File: src/rtl/householder_apply.sv
// R = H*A for 2x2 signed Q8.8 matrices using one shared 16x16 multiplier
// stepped over eight products; results are published together with a done pulse.
module householder_apply (
  input  logic        I_sys_clk,
  input  logic        I_sys_rstn,
  input  logic        I_start,
  input  logic [15:0] I_H1_h11,
  input  logic [15:0] I_H1_h12,
  input  logic [15:0] I_H1_h21,
  input  logic [15:0] I_H1_h22,
  input  logic [15:0] I_a11,
  input  logic [15:0] I_a12,
  input  logic [15:0] I_a21,
  input  logic [15:0] I_a22,
  output logic        O_busy,
  output logic        O_done,
  output logic [15:0] O_r11,
  output logic [15:0] O_r12,
  output logic [15:0] O_r21,
  output logic [15:0] O_r22
);

  typedef enum logic [1:0] {
    ST_IDLE = 2'd0,
    ST_MAC  = 2'd1,
    ST_DONE = 2'd2
  } state_t;

  state_t             state_r;
  logic [2:0]         idx_r;
  logic signed [31:0] acc_r;
  logic signed [15:0] h_r [4];      // h11, h12, h21, h22
  logic signed [15:0] a_r [4];      // a11, a12, a21, a22
  logic [15:0]        shadow_r [4]; // r11, r12, r21, r22

  logic signed [15:0] mul_h_s;
  logic signed [15:0] mul_a_s;
  logic signed [31:0] prod_s;
  logic signed [33:0] sum_s;
  logic [15:0]        res_s;

  // Round half toward +inf from Q16.16 to Q8.8, then clamp to the 16-bit range.
  function automatic logic [15:0] round_sat(input logic signed [33:0] sum);
    logic signed [33:0] shifted;
    shifted = (sum + 34'sd128) >>> 8;
    if (shifted > 34'sd32767) begin
      return 16'h7FFF;
    end else if (shifted < -34'sd32768) begin
      return 16'h8000;
    end else begin
      return shifted[15:0];
    end
  endfunction

  // Operand selection: idx[2] picks the H row, idx[0] the inner index, idx[1] the A column.
  always_comb begin
    mul_h_s = h_r[{idx_r[2], idx_r[0]}];
    mul_a_s = a_r[{idx_r[0], idx_r[1]}];
    prod_s  = mul_h_s * mul_a_s;
    sum_s   = {{2{acc_r[31]}}, acc_r} + {{2{prod_s[31]}}, prod_s};
    res_s   = round_sat(sum_s);
  end

  // Control FSM, operand capture, accumulation and output publication.
  always_ff @(posedge I_sys_clk) begin
    if (!I_sys_rstn) begin
      state_r <= ST_IDLE;
      idx_r   <= 3'd0;
      acc_r   <= 32'sd0;
      for (int i = 0; i < 4; i++) begin
        h_r[i]      <= 16'sd0;
        a_r[i]      <= 16'sd0;
        shadow_r[i] <= 16'h0000;
      end
      O_busy <= 1'b0;
      O_done <= 1'b0;
      O_r11  <= 16'h0000;
      O_r12  <= 16'h0000;
      O_r21  <= 16'h0000;
      O_r22  <= 16'h0000;
    end else begin
      case (state_r)
        ST_IDLE: begin
          O_done <= 1'b0;
          idx_r  <= 3'd0;
          acc_r  <= 32'sd0;
          if (I_start) begin
            h_r[0]  <= I_H1_h11;
            h_r[1]  <= I_H1_h12;
            h_r[2]  <= I_H1_h21;
            h_r[3]  <= I_H1_h22;
            a_r[0]  <= I_a11;
            a_r[1]  <= I_a12;
            a_r[2]  <= I_a21;
            a_r[3]  <= I_a22;
            O_busy  <= 1'b1;
            state_r <= ST_MAC;
          end else begin
            O_busy <= 1'b0;
          end
        end
        ST_MAC: begin
          if (!idx_r[0]) begin
            acc_r <= prod_s;
          end else begin
            shadow_r[idx_r[2:1]] <= res_s;
          end
          idx_r <= idx_r + 3'd1;
          if (idx_r == 3'd7) begin
            state_r <= ST_DONE;
          end else begin
            state_r <= ST_MAC;
          end
        end
        ST_DONE: begin
          O_r11   <= shadow_r[0];
          O_r12   <= shadow_r[1];
          O_r21   <= shadow_r[2];
          O_r22   <= shadow_r[3];
          O_done  <= 1'b1;
          state_r <= ST_IDLE;
        end
        default: begin
          O_busy  <= 1'b0;
          O_done  <= 1'b0;
          state_r <= ST_IDLE;
        end
      endcase
    end
  end

endmodule

File: config.mk
export PLATFORM = ihp-sg13g2
export DESIGN_NAME = householder_apply
export DESIGN_NICKNAME = d
export VERILOG_FILES = /design/src/rtl/householder_apply.sv
export SDC_FILE = /design/constraint.sdc
export NUM_CORES = 1
export LEC_CHECK = 0
export BUFFER_PORTS_ARGS = -buffer_cell sg13g2_buf_4
export CAP_MARGIN = 20
export CORE_MARGIN = 20
export CORE_UTILIZATION = 35
export DETAILED_ROUTE_END_ITERATION = 10
export GPL_TIMING_DRIVEN = 0
export SLEW_MARGIN = 10
export SYNTH_ARGS = -nofsm -noshare
export SYNTH_HDL_FRONTEND = slang
export SYNTH_SLANG_ARGS = --single-unit
File: constraint.sdc
create_clock -name I_sys_clk -period 19.2 [get_ports I_sys_clk]
set_clock_uncertainty 0.1 [all_clocks]
set_input_delay 3.84 -clock I_sys_clk [delete_from_list [all_inputs] [get_ports I_sys_clk]]
set_output_delay 3.84 -clock I_sys_clk [all_outputs]
set_load 0.05 [all_outputs]
# Yosys cells after proc, flatten, opt, wreduce, memory -nomap -nowiden

Memory sizes are Yosys's and may differ from the RTL's. A register that Yosys moved wholly into a read port is not among the register bits.
Index checks and enable logic that the tools add are counted.

Bits in writable memories: 192
Register bits after elaboration: 39
Output and inout port bits: 66
Input port bits: 131
Memories: 3

Eq/ne operators: 5
$lt $le $gt $ge: 2
$mul: 1
Add/subtract/negate cells: 3
Bitwise operators: 8
Reduce and logical (&&, ||, !) cells: 9
Mux-type cells: 34

Memories:

| name     | words | bits a word | rd ports | clocked after Yosys merged registers in | wr ports | RTL line | source |
|---|---|---|---|---|---|---|---|
| a_r      | 4     | 16          | 1        | 1                                       | 4        | 33       | `logic signed [15:0] a_r [4];` |
| h_r      | 4     | 16          | 1        | 1                                       | 4        | 32       | `logic signed [15:0] h_r [4];` |
| shadow_r | 4     | 16          | 4        | 4                                       | 4        | 34       | `logic [15:0] shadow_r [4];` |

Operators with widths:

| operator              | number |
|---|---|
| $mux 16               | 11 |
| $pmux 32 s2           | 1 |
| $add 33x9->34 const B | 1 |
| $add 32x32->33        | 1 |
| $mul 16x16->32        | 1 |
| $mux 32               | 1 |
| $gt 26x16->1 const B  | 1 |
| $lt 26x16->1 const B  | 1 |
| $reduce_or 16->1      | 1 |
| $mux 2                | 7 |
| $mux 1                | 10 |
| $or 1x1->1            | 8 |
| $pmux 3 s2            | 1 |
| $logic_not 1->1       | 4 |
| $ne 2x2->1 const B    | 2 |
| $pmux 1 s2            | 2 |
| $pmux 2 s2            | 1 |
| $add 3x1->3 const B   | 1 |
| $eq 3x3->1 const B    | 1 |
| $eq 2x1->1 const B    | 1 |
| $eq 2x2->1 const B    | 1 |
| $logic_not 2->1       | 1 |
| $reduce_and 2->1      | 1 |
| $reduce_bool 2->1     | 1 |
| $reduce_or 2->1       | 1 |

# Depth between registers and ports, before layout

Depth in word-level cells: 7
Gate-level depth with buffers: 55
Depth with buffers taken out: 36

# Least setup slack after synthesis

No wires, ideal clock.

Path type: register to register
Start: reg (tool-made name)
End: mem shadow_r[3][7]
Arrival time: 6,044 ps
Path slack: 12,935 ps
Period minus slack after synthesis: 6,265 ps
Path buffers: 15
Cell stages (with the launch flop): 52
Required time: 18,979 ps
Path through: dfrbpq_1 buf_16 mux4_1 buf_8 nand2_2 xor2_1 xor2_1 buf_4 a21o_1 buf_2 a221oi_1 xnor2_1 xor2_1 xnor2_1 xnor2_1 or2_1 buf_8 o21ai_1 [... 16 more ...] buf_2 nor2b_2 o21ai_1 a221oi_1 a21o_2 buf_8 o21ai_1 buf_4 a21oi_1 a221oi_1 and4_1 buf_2 a21oi_1 a221oi_1 buf_4 buf_4 nand3_1 nand3b_1

RTL lines:

| what             | RTL line |
|---|---|
| end: declaration | 34 |

==> results.tsv <==
stage	metric	value	unit
placed_design	number of instances in the placed design	4820	
cts	hold_buf cts	0	
placed_design	PortBufs	196	
synth	Ys Warns	1	
setup_path	CP required	19.25	ns
floorplan	Initial Utilization	0.354	
sta	hold slack	0.212	ns
cells_and_area	Ant. Diodes	0	
power	P_leak	5950	nW
cells_and_area	nets	5000	
routing	Total Routed Length	124000	um
cells_and_area	Layout Cells excl Fill	4870	
placed_design	DP Wirelength	104000	um
sta	Period minus WS final	8.82	ns
floorplan	num ports	197	
grt	total track usage	0.0837	
sta	Max-slew headroom	0.822	
cts	Resize count post-CTS	0	
power	Gate power share	0.282	
cts	CTS tree	done	
routing	vias per inst	5.91	
setup_path	startpoint types	flip-flop	
power	VDD IR max	725	uV
setup_path	CP max FO	8	
cts	Reg clk slew, reported paths	0.03	ns
power	Pwr Density	32.6	nW/um^2
setup_path	critical path capture point type	flip-flop	
cells_and_area	FILL cells	9729	
grt	first-pass GRT wire length	191000	um
sta	pins over their fanout limit	0	
routing	Final ANT Viol Nets	0	
placed_design	Cell Area, Placed	60500	um^2
routing	DR vias	28781	
cells_and_area	Seq. cell area	14600	um^2
grt	vias in the first global route	28702	
grt	initial antenna violation count	0	
placed_design	GPL Wtd Cong	0.541	
flow_run	max_cap viols	0	
power	switching power	561	uW
cts	maximum root-to-sink buffer count	3	
cts	H-tree levels	3	
synth	Synth Cell Area	54100	um^2
sta	RSZ-0062 raised after global routing	false	
setup_path	FF-to-FF End	shadow_r[1][13]$_SDFFCE_PN0P_	
sta	Slew @ Worst Pin	0.447	ns
floorplan	die height	433	um
synth	cell count after synthesis	4139	
floorplan	core region area	153000	um^2
routing	Pre-antenna DRT Iters	5	
sta	final setup vio count	0	
synth	top_reg_cell synth	dfrbpq_1	
sta	Fin. Hold Viols	0	
cells_and_area	Area Growth Syn to Fin	15.9	%
cts	post-CTS setup buffer count	0	
setup_path	crit path capture	shadow_r[1][13]$_SDFFCE_PN0P_	
synth	Seq/Total Area, Yosys	0.270	
synth	commonest cells in the netlist	nand2_1 (539), xnor2_1 (462), dfrbpq_1 (298)	
synth	Netlist cell types	40	
setup_path	kind of critical path	reg2reg	
cts	CTS Buf Count	47	
floorplan	die width	433	um
floorplan	Die ar.	188000	um^2
sta	Final Worst Setup Slack	10.38	ns
cts	CTS Root Cell	buf_16	
routing	WL per Instance	25.5	um
synth	most frequent cell after synthesis	nand2_1	
routing	DRC Markers	0	
floorplan	well tap count	0	
cells_and_area	fin area	62800	um^2
setup_path	R2R depth	57	
outcome	status	finished clean	
sta	setup TNS	0	ns
sta	Pins Over Slew Limit	0	
power	internal cell power	1.48	mW
floorplan	row count	103	
setup_path	CP max stage delay	0.32	ns
placed_design	Place WS	10.49	ns
cells_and_area	share of cells above drive strength 1	0.0895	
setup_path	Crit-path slowest cell	nor4_1	
grt	largest net degree at the start of global routing	9	
synth	#FFs+latches synth	298	
synth	Synth area leaders	dfrbpq_1 (27%), xnor2_1 (12%), nand2_1 (7.2%), o21ai_1 (4.6%), a22oi_1 (4.2%)	
cts	clock latency on the worst-skew pair	0.28	ns
power	switching power share of the total	0.274	
cts	total clock sinks	298	
synth	Synth top area share	0.270	
setup_path	R2R Setup Slk	10.38	ns
synth	area leader, netlist	dfrbpq_1	
setup_path	worst path arrival time	8.87	ns
sta	period utilization	0.460	
grt	total congestion overflow	0	
power	clock share of power	0.285	
sta	fmax	113	MHz
min_path	Hold/Removal Path Class	reg2reg	
power	power share of the sequential group	0.432	
routing	1st-iter DRT viols	1271	
cells_and_area	area of the multi-input gates	33900	um^2
synth	Synth Area per Inst	13.1	um^2
-- how the worst min path moves through the flow --
stage / startpoint / end / slack (ns) / cells after the start
floorplan: shadow_r[0][15]$_SDFFCE_PN0P_ / shadow_r[0][15]$_SDFFCE_PN0P_ / 0.17 / 2
global placement: shadow_r[2][14]$_SDFFCE_PN0P_ / shadow_r[2][14]$_SDFFCE_PN0P_ / 0.19 / 2
detailed placement: shadow_r[1][14]$_SDFFCE_PN0P_ / shadow_r[1][14]$_SDFFCE_PN0P_ / 0.20 / 2
CTS: shadow_r[1][14]$_SDFFCE_PN0P_ / shadow_r[1][14]$_SDFFCE_PN0P_ / 0.21 / 2
global route: shadow_r[1][14]$_SDFFCE_PN0P_ / shadow_r[1][14]$_SDFFCE_PN0P_ / 0.23 / 2
finish: shadow_r[1][14]$_SDFFCE_PN0P_ / shadow_r[1][14]$_SDFFCE_PN0P_ / 0.21 / 2
-- logic make-up (layout without fill, tap and decap cells) --
kind of cell	count (synthesis)	in the layout	share of synthesized area
xor gates and xnor gates	596	596	0.160
other	1	298	0.000134
and+or+nand+nor	1566	1566	0.246
buffers and inverters	674	1108	0.104
muxes	117	117	0.0517
DFF	298	298	0.270
AOI/OAI and AO/OA	887	887	0.169
-- placed cells by master, fill, tap and decap left out, drive strengths merged --
master / instances
buf: 860
nand2: 553
xnor2: 462
dfrbpq: 298
tiehi: 298
o21ai: 272
nor2: 267
inv: 248
a21oi: 244
a22oi: 209
nand3: 170
and2: 145
xor2: 134
a21o: 111
nor2b: 86
mux2: 83
nand2b: 74
nand4: 62
or2: 55
a221oi: 51
nor3: 50
mux4: 34
nand3b: 33
and3: 21
nor4: 18
and4: 16
or3: 12
or4: 4
-- state kept, by name, summed over array words and instances, names as in the netlist, named ones only --
signal	count
O_done	1
shadow_r	64
O_busy	1
acc_r	32
O_r22	16
O_r21	16
O_r12	16
state_r	2
idx_r	3
O_r11	16
h_r	64
a_r	64
-- power by group through the flow --
stage	logic, mW	registers (mW)	clock network [mW]
floorplan	0.421	0.887	0
global placement	0.551	0.891	0
detailed placement	0.575	0.891	0
CTS	0.576	0.885	0.585
global route	0.639	0.886	0.609
finish	0.578	0.885	0.584
-- cell type report --
cell class,instances,share of cell area
multi-input combinational,3166,0.541
sequential,298,0.233
buffer,426,0.0678
timing repair buffer,384,0.0670
clock buffer,50,0.0361
tie,298,0.0344
inverter,248,0.0215
-- critical path: cells and delay by family (launching register included) --
kind / cells / cell delay (ns)
AO/OA/AOI/OAI: 19 / 2.90
XOR/XNOR: 4 / 0.79
buffers and inverters: 22 / 3.22
flip-flops: 1 / 0.27
multiplexers: 1 / 0.23
AND/OR/NAND/NOR: 11 / 1.19
-- stage by stage --
step                power (mW)   util
finish                    2.05  0.410
global route              2.13  0.410
CTS                       2.05  0.410
detailed placement        1.47  0.395
global placement          1.44  0.386
floorplan                 1.31      -
-- metal layers --
metal | wire [um] | up-vias | track usage | part of all wire
Metal4 | 4780 | 8 | 0.00285 | 0.038
Metal5 | 31 | - | 0 | 0.00025
Metal1 | - | 15229 | - | -
Metal3 | 59900 | 649 | 0.147 | 0.48
Metal2 | 59500 | 12895 | 0.188 | 0.48
No activity file was read; power rests on OpenSTA's default activity.
